File: config.mk
export PLATFORM = asap7
export DESIGN_NAME = zorro2_autoconfig_master
export DESIGN_NICKNAME = d
export VERILOG_FILES = /design/src/rtl/zorro2_autoconfig_master.sv
export SDC_FILE = /design/constraint.sdc
export NUM_CORES = 1
export LEC_CHECK = 0
export BUFFER_PORTS_ARGS = -buffer_cell BUFx4_ASAP7_75t_R
export CORE_UTILIZATION = 58
export CORNER = WC
export DETAILED_ROUTE_END_ITERATION = 16
export PLACE_DENSITY = 0.85
export SLEW_MARGIN = 20
export SYNTH_ARGS = -nofsm -noshare
export SYNTH_HDL_FRONTEND = slang
export SYNTH_SLANG_ARGS = --single-unit
File: constraint.sdc
# times in ps, capacitances in fF
create_clock -name CLK -period 560 [get_ports CLK]
set_input_delay 140 -clock CLK [delete_from_list [all_inputs] [get_ports CLK]]
set_output_delay 140 -clock CLK [all_outputs]
set_load 0.5 [all_outputs]
File: src/rtl/zorro2_autoconfig_master.sv
// Zorro II AutoConfig initiator.
// Walks the AutoConfig chain from the host side. For each board it reads the
// type and size nibbles at $E80000/$E80002 and allocates a 1MB-granular block
// inside $200000-$9FFFFF. It then writes the base nibble to $E80048, or writes
// shut-up to $E8004C, and repeats until a read of $E80000 goes unanswered.
// Optional build macro CFG_ID_READ_EN: adds six ID nibble reads (product and
// manufacturer) after the size read and exposes them on cfg_prod/cfg_mfg.
module zorro2_autoconfig_master #(
  parameter int MAX_BOARDS     = 8,
  parameter int TIMEOUT_CYCLES = 64
) (
  input  logic        CLK,
  input  logic        RESETn,
  input  logic        start,
  output logic        busy,
  output logic        done,
  output logic [23:1] ADDR,
  output logic        ASn,
  output logic        UDSn,
  output logic        LDSn,
  output logic        RWn,
  output logic [3:0]  DBUS_OUT,
  output logic        DBUS_OE,
  input  logic [3:0]  DBUS_IN,
  input  logic        DTACKn,
  input  logic        BERRn,
  output logic        cfg_valid,
  output logic [3:0]  cfg_base,
  output logic [3:0]  cfg_size,
  output logic        cfg_shutup,
`ifdef CFG_ID_READ_EN
  output logic [7:0]  cfg_prod,
  output logic [15:0] cfg_mfg,
`endif
  output logic [3:0]  board_count,
  output logic [3:0]  mem_top
);

  localparam int WCNT_W = $clog2(TIMEOUT_CYCLES + 1);

  typedef enum logic [3:0] {
    S_IDLE, S_RD_TYPE, S_RD_SIZE, S_RD_ID, S_ALLOC,
    S_WR_BASE, S_WR_SHUTUP, S_REPORT, S_NEXT, S_DONE
  } state_t;

  // Bus phase: B_IDLE is the setup cycle before A0 is put on the bus.
  typedef enum logic [2:0] {B_IDLE, B_A0, B_A1, B_AW, B_END} bph_t;

  // Size code from the $02 nibble to size in MB; 0 means unsupported.
  function automatic logic [3:0] decode_size(input logic [2:0] code);
    case (code)
      3'b000:  return 4'd8;
      3'b111:  return 4'd4;
      3'b110:  return 4'd2;
      3'b101:  return 4'd1;
      default: return 4'd0;
    endcase
  endfunction

  // 2MB and 4MB blocks are aligned to an even 1MB index.
  function automatic logic [4:0] round_up_even(input logic [4:0] m);
    return (m + 5'd1) & 5'b11110;
  endfunction

`ifdef CFG_ID_READ_EN
  // ADDR[8:1] offsets of the product (2) and manufacturer (4) nibbles.
  function automatic logic [7:0] id_offset(input logic [2:0] idx);
    case (idx)
      3'd0:    return 8'h02;
      3'd1:    return 8'h03;
      3'd2:    return 8'h08;
      3'd3:    return 8'h09;
      3'd4:    return 8'h0A;
      default: return 8'h0B;
    endcase
  endfunction
`endif

  state_t        state_q, state_d;
  bph_t          bph_q, bph_d;
  logic [WCNT_W-1:0] wcnt_q, wcnt_d;
  logic [3:0]    rdat_q, rdat_d;
  logic          fault_q, fault_d;
  logic          abort_q, abort_d;
  logic          zii_q, zii_d;
  logic [3:0]    size_q, size_d;
  logic [3:0]    base_q, base_d;
  logic [23:1]   addr_q, addr_d;
  logic          asn_q, asn_d;
  logic          udsn_q, udsn_d;
  logic          rwn_q, rwn_d;
  logic [3:0]    dout_q, dout_d;
  logic          doe_q, doe_d;
  logic          busy_q, busy_d;
  logic          done_q, done_d;
  logic          cfg_valid_q, cfg_valid_d;
  logic [3:0]    cfg_base_q, cfg_base_d;
  logic [3:0]    cfg_size_q, cfg_size_d;
  logic          cfg_shutup_q, cfg_shutup_d;
  logic [3:0]    board_count_q, board_count_d;
  logic [3:0]    mem_top_q, mem_top_d;
`ifdef CFG_ID_READ_EN
  logic [2:0]    id_idx_q, id_idx_d;
  logic [7:0]    prod_sh_q, prod_sh_d;
  logic [15:0]   mfg_sh_q, mfg_sh_d;
  logic [7:0]    cfg_prod_q, cfg_prod_d;
  logic [15:0]   cfg_mfg_q, cfg_mfg_d;
`endif

  logic          bus_state;
  logic          acc_end;
  logic [23:1]   acc_addr;
  logic          acc_wr;
  logic [3:0]    acc_data;
  logic [4:0]    m5;
  logic [4:0]    alloc_base;
  logic [4:0]    alloc_end;
  logic          alloc_ok;
  logic          alloc_fit;

  // Address, direction and write nibble of the access owned by the current state.
  always_comb begin
    acc_addr  = {8'hE8, 7'h00, 8'h00};
    acc_wr    = 1'b0;
    acc_data  = 4'h0;
    bus_state = 1'b0;
    case (state_q)
      S_RD_TYPE:   bus_state = 1'b1;
      S_RD_SIZE: begin
        bus_state = 1'b1;
        acc_addr  = {8'hE8, 7'h00, 8'h01};
      end
`ifdef CFG_ID_READ_EN
      S_RD_ID: begin
        bus_state = 1'b1;
        acc_addr  = {8'hE8, 7'h00, id_offset(id_idx_q)};
      end
`endif
      S_WR_BASE: begin
        bus_state = 1'b1;
        acc_addr  = {8'hE8, 7'h00, 8'h24};
        acc_wr    = 1'b1;
        acc_data  = base_q;
      end
      S_WR_SHUTUP: begin
        bus_state = 1'b1;
        acc_addr  = {8'hE8, 7'h00, 8'h26};
        acc_wr    = 1'b1;
      end
      default: ;
    endcase
    acc_end = bus_state && (bph_q == B_END);
  end

  // Allocation of the next block from mem_top; sums are 5 bits so they never wrap.
  always_comb begin
    m5         = {1'b0, mem_top_q};
    alloc_base = m5;
    alloc_ok   = 1'b0;
    case (size_q)
      4'd8: begin
        alloc_base = 5'd2;
        alloc_ok   = (mem_top_q == 4'd2);
      end
      4'd4, 4'd2: begin
        alloc_base = round_up_even(m5);
        alloc_ok   = 1'b1;
      end
      4'd1: begin
        alloc_base = m5;
        alloc_ok   = 1'b1;
      end
      default: ;
    endcase
    alloc_end = alloc_base + {1'b0, size_q};
    alloc_fit = alloc_ok && zii_q && (alloc_end <= 5'd10);
  end

  // Next-state logic for the bus sequencer and the AutoConfig walk.
  always_comb begin
    state_d       = state_q;
    bph_d         = bph_q;
    wcnt_d        = wcnt_q;
    rdat_d        = rdat_q;
    fault_d       = fault_q;
    abort_d       = abort_q;
    zii_d         = zii_q;
    size_d        = size_q;
    base_d        = base_q;
    addr_d        = addr_q;
    asn_d         = asn_q;
    udsn_d        = udsn_q;
    rwn_d         = rwn_q;
    dout_d        = dout_q;
    doe_d         = doe_q;
    busy_d        = busy_q;
    done_d        = done_q;
    cfg_valid_d   = cfg_valid_q;
    cfg_base_d    = cfg_base_q;
    cfg_size_d    = cfg_size_q;
    cfg_shutup_d  = cfg_shutup_q;
    board_count_d = board_count_q;
    mem_top_d     = mem_top_q;
`ifdef CFG_ID_READ_EN
    id_idx_d      = id_idx_q;
    prod_sh_d     = prod_sh_q;
    mfg_sh_d      = mfg_sh_q;
    cfg_prod_d    = cfg_prod_q;
    cfg_mfg_d     = cfg_mfg_q;
`endif

    if (bus_state) begin
      case (bph_q)
        B_IDLE: begin
          addr_d = acc_addr;
          rwn_d  = ~acc_wr;
          if (acc_wr) begin
            dout_d = acc_data;
            doe_d  = 1'b1;
          end
          bph_d = B_A0;
        end
        B_A0: begin
          asn_d  = 1'b0;
          udsn_d = 1'b0;
          wcnt_d = '0;
          bph_d  = B_A1;
        end
        B_A1: bph_d = B_AW;
        B_AW: begin
          if (!DTACKn) begin
            rdat_d  = DBUS_IN;
            fault_d = 1'b0;
            asn_d   = 1'b1;
            udsn_d  = 1'b1;
            bph_d   = B_END;
          end else if (!BERRn || (wcnt_q == WCNT_W'(TIMEOUT_CYCLES - 1))) begin
            fault_d = 1'b1;
            asn_d   = 1'b1;
            udsn_d  = 1'b1;
            bph_d   = B_END;
          end else begin
            wcnt_d = wcnt_q + 1'b1;
          end
        end
        default: begin
          rwn_d = 1'b1;
          doe_d = 1'b0;
          bph_d = B_IDLE;
        end
      endcase
    end

    // A fault after the type read means the board is reported as shut up and the run ends.
    if (acc_end && fault_q && (state_q != S_RD_TYPE)) begin
      cfg_valid_d   = 1'b1;
      cfg_base_d    = 4'd0;
      cfg_size_d    = size_q;
      cfg_shutup_d  = 1'b1;
      board_count_d = board_count_q + 1'b1;
      abort_d       = 1'b1;
`ifdef CFG_ID_READ_EN
      cfg_prod_d    = prod_sh_q;
      cfg_mfg_d     = mfg_sh_q;
`endif
      state_d       = S_REPORT;
    end else begin
      case (state_q)
        S_IDLE: begin
          if (start) begin
            busy_d        = 1'b1;
            mem_top_d     = 4'd2;
            board_count_d = 4'd0;
            abort_d       = 1'b0;
            state_d       = S_RD_TYPE;
          end
        end
        S_RD_TYPE: begin
          if (acc_end) begin
            if (fault_q) begin
              busy_d  = 1'b0;
              done_d  = 1'b1;
              state_d = S_DONE;
            end else begin
              zii_d   = (rdat_q[3:2] == 2'b11);
              size_d  = 4'd0;
              state_d = S_RD_SIZE;
            end
          end
        end
        S_RD_SIZE: begin
          if (acc_end) begin
            size_d = decode_size(rdat_q[2:0]);
`ifdef CFG_ID_READ_EN
            id_idx_d = 3'd0;
            state_d  = S_RD_ID;
`else
            state_d  = S_ALLOC;
`endif
          end
        end
`ifdef CFG_ID_READ_EN
        S_RD_ID: begin
          if (acc_end) begin
            if (id_idx_q < 3'd2) prod_sh_d = {prod_sh_q[3:0], ~rdat_q};
            else                 mfg_sh_d  = {mfg_sh_q[11:0], ~rdat_q};
            if (id_idx_q == 3'd5) state_d = S_ALLOC;
            else                  id_idx_d = id_idx_q + 1'b1;
          end
        end
`endif
        S_ALLOC: begin
          if (alloc_fit) begin
            base_d  = alloc_base[3:0];
            state_d = S_WR_BASE;
          end else begin
            base_d  = 4'd0;
            state_d = S_WR_SHUTUP;
          end
        end
        S_WR_BASE, S_WR_SHUTUP: begin
          if (acc_end) begin
            cfg_valid_d   = 1'b1;
            cfg_size_d    = size_q;
            board_count_d = board_count_q + 1'b1;
`ifdef CFG_ID_READ_EN
            cfg_prod_d    = prod_sh_q;
            cfg_mfg_d     = mfg_sh_q;
`endif
            if (state_q == S_WR_BASE) begin
              mem_top_d    = base_q + size_q;
              cfg_base_d   = base_q;
              cfg_shutup_d = 1'b0;
            end else begin
              cfg_base_d   = 4'd0;
              cfg_shutup_d = 1'b1;
            end
            state_d = S_REPORT;
          end
        end
        S_REPORT: begin
          cfg_valid_d = 1'b0;
          state_d     = S_NEXT;
        end
        S_NEXT: begin
          if (abort_q || (board_count_q == 4'(MAX_BOARDS))) begin
            busy_d  = 1'b0;
            done_d  = 1'b1;
            state_d = S_DONE;
          end else begin
            state_d = S_RD_TYPE;
          end
        end
        S_DONE: begin
          done_d  = 1'b0;
          state_d = S_IDLE;
        end
        default: state_d = S_IDLE;
      endcase
    end
  end

  // State and registered outputs; reset releases every strobe at once.
  always_ff @(posedge CLK or negedge RESETn) begin
    if (!RESETn) begin
      state_q       <= S_IDLE;
      bph_q         <= B_IDLE;
      wcnt_q        <= '0;
      rdat_q        <= 4'd0;
      fault_q       <= 1'b0;
      abort_q       <= 1'b0;
      zii_q         <= 1'b0;
      size_q        <= 4'd0;
      base_q        <= 4'd0;
      addr_q        <= '0;
      asn_q         <= 1'b1;
      udsn_q        <= 1'b1;
      rwn_q         <= 1'b1;
      dout_q        <= 4'd0;
      doe_q         <= 1'b0;
      busy_q        <= 1'b0;
      done_q        <= 1'b0;
      cfg_valid_q   <= 1'b0;
      cfg_base_q    <= 4'd0;
      cfg_size_q    <= 4'd0;
      cfg_shutup_q  <= 1'b0;
      board_count_q <= 4'd0;
      mem_top_q     <= 4'd2;
`ifdef CFG_ID_READ_EN
      id_idx_q      <= 3'd0;
      prod_sh_q     <= 8'd0;
      mfg_sh_q      <= 16'd0;
      cfg_prod_q    <= 8'd0;
      cfg_mfg_q     <= 16'd0;
`endif
    end else begin
      state_q       <= state_d;
      bph_q         <= bph_d;
      wcnt_q        <= wcnt_d;
      rdat_q        <= rdat_d;
      fault_q       <= fault_d;
      abort_q       <= abort_d;
      zii_q         <= zii_d;
      size_q        <= size_d;
      base_q        <= base_d;
      addr_q        <= addr_d;
      asn_q         <= asn_d;
      udsn_q        <= udsn_d;
      rwn_q         <= rwn_d;
      dout_q        <= dout_d;
      doe_q         <= doe_d;
      busy_q        <= busy_d;
      done_q        <= done_d;
      cfg_valid_q   <= cfg_valid_d;
      cfg_base_q    <= cfg_base_d;
      cfg_size_q    <= cfg_size_d;
      cfg_shutup_q  <= cfg_shutup_d;
      board_count_q <= board_count_d;
      mem_top_q     <= mem_top_d;
`ifdef CFG_ID_READ_EN
      id_idx_q      <= id_idx_d;
      prod_sh_q     <= prod_sh_d;
      mfg_sh_q      <= mfg_sh_d;
      cfg_prod_q    <= cfg_prod_d;
      cfg_mfg_q     <= cfg_mfg_d;
`endif
    end
  end

  assign ADDR        = addr_q;
  assign ASn         = asn_q;
  assign UDSn        = udsn_q;
  assign LDSn        = 1'b1;
  assign RWn         = rwn_q;
  assign DBUS_OUT    = dout_q;
  assign DBUS_OE     = doe_q;
  assign busy        = busy_q;
  assign done        = done_q;
  assign cfg_valid   = cfg_valid_q;
  assign cfg_base    = cfg_base_q;
  assign cfg_size    = cfg_size_q;
  assign cfg_shutup  = cfg_shutup_q;
  assign board_count = board_count_q;
  assign mem_top     = mem_top_q;
`ifdef CFG_ID_READ_EN
  assign cfg_prod    = cfg_prod_q;
  assign cfg_mfg     = cfg_mfg_q;
`endif

endmodule
==> metrics.txt, run 1 <==
hold crit path type input pin to async pin; total wire length 1.02 mm; Placer Congestion 0.613; Die Y 11.7 um; largest net degree at the start of global routing 61; final slew viol count 0; Placeable Area 91.3 sq um; min cycle time layout 524 ps; slew at the pin closest to its max-slew limit 221 ps; Pwr per Cell Area 7400 nW/um^2; dpl hpwl 810 um; Mean Syn Cell Area 0.136 sq um; Starting DRT DRC Count 75; via count 3938; mapped cell area 54.9 sq um; number of core rows 35; CTS Hold Buffers Added 0; Max VDD drop 2.49 mV; Gate Count Post-Synth 403; Setup crit end kind flop; Yosys top cell area share 41.4%; Slew Limit Headroom 31.0%; RSZ-0062 raised after global routing false; Worst-path clk slew 47 ps; worst path arrival time 588 ps; n_diodes 0; first-pass GRT wire length 1.66 mm; flop2flop setup slack 36 ps; initial core utilization 60.1%; outcome complete, no violations; Fmax 1.91 GHz; Die W 11.7 um; Crit Path Max Fanout 7; Critical Path Source Type flop; via/cell ratio 6.80; share of post-route cells with drive strength above 1 29.1%; Die Area 138 sq um; # fillers 495; setup TNS 0 ps; FF+latch count, synth 60; Final Hold Viols 0; clock buffer count from CTS 9; Synth area leaders DFFASRHQNx1 (41%), AO21x1 (5.4%), OAI21x1 (4.7%); Worst Path Required 624 ps; PnR worst setup slack 35.9 ps; drt wl/cell 1.76 um; Synth Flop Type DFFASRHQNx1; Clk Latency, worst-skew pair 94 ps; leakage dissipation 716 nW; DRC Markers 0; GRT Total Usage 9.27%; Area growth syn-to-layout 16.5%; Tcrit/Tclk final 93.6%; Final Setup Violations 0; Port-buffer cells 44; Post-Place Worst Slack 48.4 ps; Synth top cells by count DFFASRHQNx1 (60), INVx1 (57), AO21x1 (34); post-CTS setup buffers 0; htree depth 3; number of nets with antenna violations after routing 0; Max clock buf depth 2; NumNets Final 516; # IOs 61; CTS tree built; count of different cell masters after synthesis 44; post-synthesis sequential area ratio 41.4%; synth warn 1; dominant cell type by area after synthesis DFFASRHQNx1; cts repair resizes 0; clk sinks 60; vias in the first global route 3623; Tot Pwr 0.473 mW; Root Driver BUFx2; MaxCap Viol Count 0; worst setup path class flop to flop; gr ovfl total 0; tightest hold margin 82.4 ps; post-synthesis async set-or-reset flop share 100%; Worst Skew 9.58 ps; top-count cell post-synth DFFASRHQNx1; drt first pass iters 3
final timing paths:
kind,startpoint,to,cells past startpoint
max,state_q[0],mem_top[0],7
min,RESETn,mem_top[2],1
max reg2reg,state_q[0],mem_top[0],7
min reg2reg,cfg_base[0],cfg_base[0],1
max in group asynchronous,RESETn,RWn,1
min in group CLK,DBUS_IN[0],rdat_q[0],2
logic make-up after synthesis:
| kind of cell | synth area share, % |
|---|---|
| compound gates | 23.9 |
| xor+xnor | 2.39 |
| fa+ha+maj | 0.744 |
| buf+inv | 9.83 |
| flops | 41.4 |
| other cells | 0.159 |
| simple gates | 21.5 |
cells in the final DEF, fill, tap and decap left out, drive strengths merged, types with 3 or more instances in the layout:
| master | n |
|---|---|
| OA211 | 5 |
| DFFASRHQN | 60 |
| OAI21 | 22 |
| OR3 | 17 |
| OR4 | 10 |
| NAND2 | 19 |
| TIELO | 15 |
| NOR2 | 8 |
| AND4 | 10 |
| OR2 | 13 |
| AND2 | 19 |
| OAI22 | 3 |
| OA22 | 5 |
| INV | 59 |
| AO32 | 3 |
| XOR2 | 3 |
| AO21 | 36 |
| BUF | 65 |
| XNOR2 | 5 |
| AND3 | 19 |
| OR5 | 4 |
| OA21 | 23 |
| AO211 | 3 |
| AOI21 | 7 |
| TIEHI | 61 |
stage by stage:
stage,cell area (sq um),cells,utilization [%]
after global placement,62.3,564,68.3
after global routing,63.9,579,70.0
final,63.9,579,70.0
after detailed placement,62.3,564,68.3
after floorplan,58.1,477,-
after CTS,63.9,579,70.0
report_power, final:
group          switching (mW)  internal (mW)  leakage [nW]
Combinational           0.129          0.127           564
Clock                  0.0357         0.0361          27.0
Sequential             0.0264          0.118           124
Total                   0.191          0.281           716
per-layer routing:
metal,up-vias,track usage (%),part of all wire (%),wire length [um]
M7,-,0,0,0
M6,0,0,0,0
M5,0,2.68,3.8,39
M4,52,2.97,11,115
M3,267,18.8,51,518
M2,2137,20.9,34,345
M1,1482,-,-,-
state kept, by name, summed over array words and instances, names as in the netlist, 3 cells and up:
name         count
mem_top          4
cfg_base         4
base_q           4
rdat_q           4
wcnt_q           7
bph_q            3
DBUS_OUT         4
size_q           4
board_count      4
state_q          4
cfg_size         4
ADDR             4
cell type report:
type                            instances  area (sq um)  share of cell area [%]
Clock buffer                           13          1.44                    2.26
Clock inverter                          2         0.160                   0.251
Inverter                               57          2.49                    3.90
Multi-Input combinational cell        249          26.7                    41.7
Sequential cell                        60          22.7                    35.6
Tap cell                               70          2.04                    3.19
Tie cell                               76          3.32                    5.20
Timing Repair Buffer                   52          5.07                    7.93
critical path, cell delays in order (launching register included):
cell	delay [ps]
DFFASRHQNx1	126
BUFx2	57
XOR2x2	67
AND3x1	57
AOI22x1	40
NOR3x1	66
AND3x1	53
OR2x2	28
(Power assumes the default switching activity.)
==> run 2: changes to the inputs <==
--- a/config.mk
+++ b/config.mk
@@ -8,9 +8,10 @@
 export BUFFER_PORTS_ARGS = -buffer_cell BUFx4_ASAP7_75t_R
 export CORE_UTILIZATION = 58
 export CORNER = WC
+export CTS_BUF_LIST = BUFx16f_ASAP7_75t_R
+export CTS_CLUSTER_DIAMETER = 25
 export DETAILED_ROUTE_END_ITERATION = 16
 export PLACE_DENSITY = 0.85
-export SLEW_MARGIN = 20
 export SYNTH_ARGS = -nofsm -noshare
 export SYNTH_HDL_FRONTEND = slang
 export SYNTH_SLANG_ARGS = --single-unit
==> run 2 against run 1 <==
  * Register-to-register slack better by 3 ps
  * First-iteration DRC count is 5.3% higher
  * Critical path depth stayed put
  * Clock skew is 5.0 ps lower
  * Power is 14% higher
  * Via count is 1.9% higher
  * Clock power is 87% higher
  * Sequential power hardly changed
  * Routed wire length is 3.0% higher
  * Non-clock buffer count stayed put
==> metrics.txt, run 2 (same netlist as run 1, synthesis figures left out) <==
outcome complete, no violations; htree depth 3 (unchanged); slew at the pin closest to its max-slew limit 233 ps (+12.1 ps); CTS Hold Buffers Added 0 (unchanged); # IOs 61 (unchanged); Starting DRT DRC Count 79 (+5.3%); Final Setup Violations 0 (unchanged); Die W 11.7 um (unchanged); leakage dissipation 758 nW (+5.9%); via/cell ratio 6.93 (+1.9%); MaxCap Viol Count 0 (unchanged); Fmax 1.92 GHz (+0.52%); final core utilization 71.8% (+1.8 points); RSZ-0062 raised after global routing false; cts repair resizes 0 (unchanged); Setup crit end kind flop; Worst-path clk slew 14 ps (-33 ps); Placer Congestion 0.613 (unchanged); clock network power share 24.8% (+9.6 points); Final Hold Viols 0 (unchanged); first-pass GRT wire length 1.69 mm (+2.1%); Worst Skew 4.58 ps (-5.00 ps); Die Area 138 sq um (unchanged); most frequent cells in the layout TIEHIx1 (61), DFFASRHQNx1 (60), INVx1 (57); Tcrit/Tclk final 93.1% (-0.48 points); Psw 0.203 mW (+6.0%); Seq pwr share 27.1% (-3.4 points); min cycle time layout 521 ps (-2.70 ps); design area 65.6 sq um (+2.6%); # fillers 463 (-6.5%); switch share 37.6% (-2.8 points); max FFs per register 7 (unchanged); gr busiest metal M2; CTS tree built; n_diodes 0 (unchanged); cell internal pwr 0.335 mW (+19%); largest register by flop count wcnt_q; Placeable Area 91.3 sq um (unchanged); share of post-route cells with drive strength above 1 29.1% (unchanged); GR Util M2 21.3% (+0.39 points); tightest hold margin 84.1 ps (+1.71 ps); drt first pass iters 3 (unchanged); commonest non-fill, non-tap cell in the layout TIEHIx1; Crit Path Max Fanout 7 (unchanged); Worst Path Required 591 ps (-34 ps); number of core rows 35 (unchanged); setup TNS 0 ps (unchanged); via count 4011 (+1.9%); clk sinks 60 (unchanged); Placed Area 62.3 sq um (unchanged); hold crit path type flop to flop; Clk Latency, worst-skew pair 64 ps (-30 ps); DRC Markers 0 (unchanged); M3 usage in global routing 19.3% (+0.49 points); worst path arrival time 552 ps (-36 ps); number of nets with antenna violations after routing 0 (unchanged); Slew Limit Headroom 27.2% (-3.8 points); post-CTS setup buffers 0 (unchanged); gr ovfl total 0 (unchanged); clock buffer count from CTS 9 (unchanged); total wire length 1.05 mm (+3.0%); final slew viol count 0 (unchanged); Gate power share 48.0% (-6.3 points); largest net degree at the start of global routing 61 (unchanged); Port-buffer cells 44 (unchanged); Max VDD drop 3.51 mV (+41%); GRT Total Usage 9.57% (+0.30 points); Max clock buf depth 2 (unchanged); grt M4 use 3.20% (+0.24 points); dpl hpwl 810 um (unchanged); Critical Path Source Type flop; NumNets Final 516 (unchanged); Die Y 11.7 um (unchanged); Pwr per Cell Area 8210 nW/um^2 (+11%); vias in the first global route 3618 (-0.14%); drt wl/cell 1.81 um (+3.0%); initial core utilization 60.1% (unchanged); Root Driver BUFx16f; Area growth syn-to-layout 19.5%; worst setup path class flop to flop
-- run 2: cell count changes in the layout (fill, tap and decap cells not counted), sizes merged --
cell,previous run,this run
INV,59,63
BUF,65,61
-- run 2: cell type report --
cell class / instances / area [sq um] / share of cell area, %
flip-flops and latches: 60 / 22.7 / 34.7
multi-input cells: 249 / 26.7 / 40.6
repair buffers: 52 / 5.07 / 7.73
inverters: 57 / 2.49 / 3.80
well taps: 70 / 2.04 / 3.11
clock inverters: 6 / 0.394 / 0.600
tie cells: 76 / 3.32 / 5.07
clock buffers: 9 / 2.89 / 4.40
-- run 2: critical path, cell delays in order (launching register included) --
cell	delay [ps]
DFFASRHQNx1	116
BUFx2	58
XOR2x2	68
AND3x1	57
AOI22x1	40
NOR3x1	66
AND3x1	53
OR2x2	28
-- run 2: routing by layer --
metal,part of all wire (%),vias up,wire length (um)
M1,-,1482,-
M2,33,2174,343
M3,52,301,542
M4,12,52,124
M5,3.7,2,39
M6,0,0,0
M7,0,-,0
-- run 2: worst paths after layout --
| path | start | endpoint | slack, ps | depth (start not counted) |
|---|---|---|---|---|
| min in group asynchronous | RESETn | size_q[3] | 119 | 1 |
| hold / removal | cfg_base[0] | cfg_base[0] | 84 | 1 |
| max in group asynchronous | RESETn | mem_top[1] | 319 | 1 |
| setup reg to reg | state_q[0] | mem_top[0] | 39 | 7 |
| hold reg to reg | cfg_base[0] | cfg_base[0] | 84 | 1 |
| setup / recovery | state_q[0] | mem_top[0] | 39 | 7 |
-- run 2: power groups by stage --
stage / logic [mW] / clock network, mW / registers (mW)
global route: 0.270 / 0.139 / 0.148
CTS: 0.257 / 0.135 / 0.146
floorplan: 0.214 / 0 / 0.141
detailed placement: 0.255 / 0 / 0.147
finish: 0.259 / 0.134 / 0.146
global placement: 0.251 / 0 / 0.146
-- run 2: per-stage QoR --
step,cells,setup slack [ps],power [mW]
finish,579,38.6,0.539
global route,579,30.6,0.557
detailed placement,564,48.4,0.402
floorplan,477,75.9,0.355
CTS,579,44.4,0.538
global placement,564,57.4,0.398
==> run 3: changes to the inputs <==
--- a/config.mk
+++ b/config.mk
@@ -6,6 +6,7 @@
 export NUM_CORES = 1
 export LEC_CHECK = 0
 export BUFFER_PORTS_ARGS = -buffer_cell BUFx4_ASAP7_75t_R
+export CORE_MARGIN = 3
 export CORE_UTILIZATION = 58
 export CORNER = WC
 export CTS_BUF_LIST = BUFx16f_ASAP7_75t_R
==> run 3 against run 2 <==
  * Sequential power barely moved
  * Utilization rose by 0.11 points
  * Clock power barely moved
  * Combinational power barely moved
  * Global-route usage fell by 3.5 points
  * Register-to-register slack barely moved
  * Final cell count rose by 0.35%
  * Flip-flop and latch count did not move
  * First-iteration DRC count rose by 19%
  * Setup slack got worse by 1.1 ps
  * Sequential share of layout area fell by 0.054 points
  * Die area rose by 80%
==> metrics.txt, run 3 (same netlist as run 1, synthesis figures left out) <==
R2R cell count 7 (unchanged); setup TNS 0 ps (unchanged); leakage dissipation 759 nW (+0.12%); Clk Latency, worst-skew pair 64 ps (about the same); Root Driver BUFx16f; Crit Reg-Reg Endpoint mem_top[0]; switch share 37.9% (+0.24 points); largest net degree at the start of global routing 51 (-16%); min cycle time layout 523 ps (+1.15 ps); Starting DRT DRC Count 94 (+19%); Tcrit/Tclk final 93.3% (+0.20 points); # fillers 494 (+6.7%); cts repair resizes 0 (unchanged); max FFs per register 7 (unchanged); vias in the first global route 3711 (+2.6%); Die Y 15.7 um (+34%); initial core utilization 60.1% (unchanged); Worst Path Required 590 ps (about the same); Area growth syn-to-layout 19.7%; GRT Total Usage 6.04% (-3.5 points); via count 4094 (+2.1%); number of nets with antenna violations after routing 0 (unchanged); Fmax 1.91 GHz (-0.22%); CTS Hold Buffers Added 0 (unchanged); CTS tree built; Final Hold Viols 0 (unchanged); Pwr per Cell Area 8230 nW/um^2 (+0.32%); NumNets Final 517 (+0.19%); DRC Markers 0 (unchanged); Psw 0.205 mW (+1.1%); MaxCap Viol Count 0 (unchanged); most frequent cells in the layout TIEHIx1 (61), DFFASRHQNx1 (60), INVx1 (59); GR Util M2 12.2% (-9.2 points); Gate power share 48.0% (about the same); RSZ-0062 raised after global routing false; gr ovfl total 0 (unchanged); total placed cells including tap cells 565 (+0.18%); grt M4 use 2.61% (-0.59 points); htree depth 3 (unchanged); commonest non-fill, non-tap cell in the layout TIEHIx1; total wire length 1.24 mm (+18%); Die Area 247 sq um (+80%); final slew viol count 0 (unchanged); Placer Congestion 0.593 (-3.2%); M3 usage in global routing 13.0% (-6.3 points); flop2flop setup slack 37 ps (about the same); Critical Path Source Type flop; CP Launch Point state_q[0]; Final Setup Violations 0 (unchanged); cell internal pwr 0.336 mW (about the same); Crit Path Max Fanout 7 (unchanged); clock network power share 24.8% (about the same); clock buffer count from CTS 9 (unchanged); drt first pass iters 4 (+1); number of core rows 35 (unchanged); Seq pwr share 27.2% (about the same); Slew Limit Headroom 41.7% (+14 points); via/cell ratio 7.05 (+1.7%); hold crit path type flop to flop; Die W 15.7 um (+34%); slew at the pin closest to its max-slew limit 186 ps (-46.4 ps); Placeable Area 91.3 sq um (unchanged); drt wl/cell 2.13 um (+17%); gr busiest metal M3; Max VDD drop 3.34 mV (-4.8%); Hold Path Stages 1 (unchanged); Port-buffer cells 44 (unchanged); post-CTS setup buffers 0 (unchanged); Setup crit end kind flop; Endpoint, Worst Hold cfg_base[3]; first-pass GRT wire length 1.95 mm (+15%); clk sinks 60 (unchanged); worst path arrival time 553 ps (about the same); Worst-path clk slew 14 ps (about the same); share of post-route cells with drive strength above 1 29.0% (-0.11 points); worst setup path class flop to flop; Max clock buf depth 2 (unchanged); n_diodes 0 (unchanged); # IOs 61 (unchanged); RR Startpoint state_q[0]; outcome complete, no violations; Final Non-Filler Cells 581 (+0.35%); Worst Skew 4.61 ps (+0.0384 ps); min-delay src cfg_base[3]; largest register by flop count wcnt_q; dpl hpwl 980 um (+21%)
==> run 3: cell types whose count changed in the layout (fill, tap and decap cells not counted) <==
cell   change
INVx2      -1
INVx1      +2
BUFx2      +1
==> run 3: final cells by class <==
type                    count  area [sq um]  share of cell area (%)
clock buffers               9          2.89                    4.39
repair buffers             53          5.15                    7.83
well taps                  70          2.04                    3.11
flip-flops and latches     60          22.7                    34.6
tie cells                  76          3.32                    5.06
multi-input cells         249          26.7                    40.6
clock inverters             7         0.423                   0.643
inverters                  57          2.49                    3.79
==> run 3: power by group through the flow <==
stage | clock network (mW) | registers [mW] | logic [mW]
2_1_floorplan | 0 | 0.141 | 0.214
3_3_place_gp | 0 | 0.146 | 0.253
3_5_place_dp | 0 | 0.147 | 0.258
4_1_cts | 0.135 | 0.146 | 0.259
5_1_grt | 0.139 | 0.149 | 0.273
6_report | 0.134 | 0.147 | 0.260
==> run 3: worst max path at each step <==
stage | to | slack, ps | cells after the start
global placement | wcnt_q[3] | 57 | 7
global route | mem_top[0] | 20 | 7
CTS | mem_top[0] | 45 | 7
floorplan | base_q[0] | 76 | 6
detailed placement | wcnt_q[3] | 50 | 7
finish | mem_top[0] | 37 | 7
==> run 3: stage by stage <==
step	cell area [sq um]	util (%)	setup slack, ps	hold slack, ps	power, mW
floorplan	58.1	-	75.9	79.1	0.355
global placement	62.4	68.3	57.2	82.2	0.400
detailed placement	62.4	68.3	49.6	83.3	0.405
CTS	65.7	72.0	45.0	83.3	0.540
global route	65.7	72.0	19.7	87.1	0.561
finish	65.7	72.0	37.5	81.8	0.541
==> run 3: per-layer routing <==
metal / part of all wire (%) / routed length [um]
M2: 32 / 400
M5: 2.8 / 35
M7: 0 / 0
M3: 52 / 645
M6: 0.081 / 1
M4: 12 / 153
==> run 3: critical path, stage by stage (launching register included) <==
cell and delay [ps]:
DFFASRHQNx1 117, BUFx2 59, XOR2x2 67, AND3x1 57
AOI22x1 41, NOR3x1 67, AND3x1 53, OR2x2 28
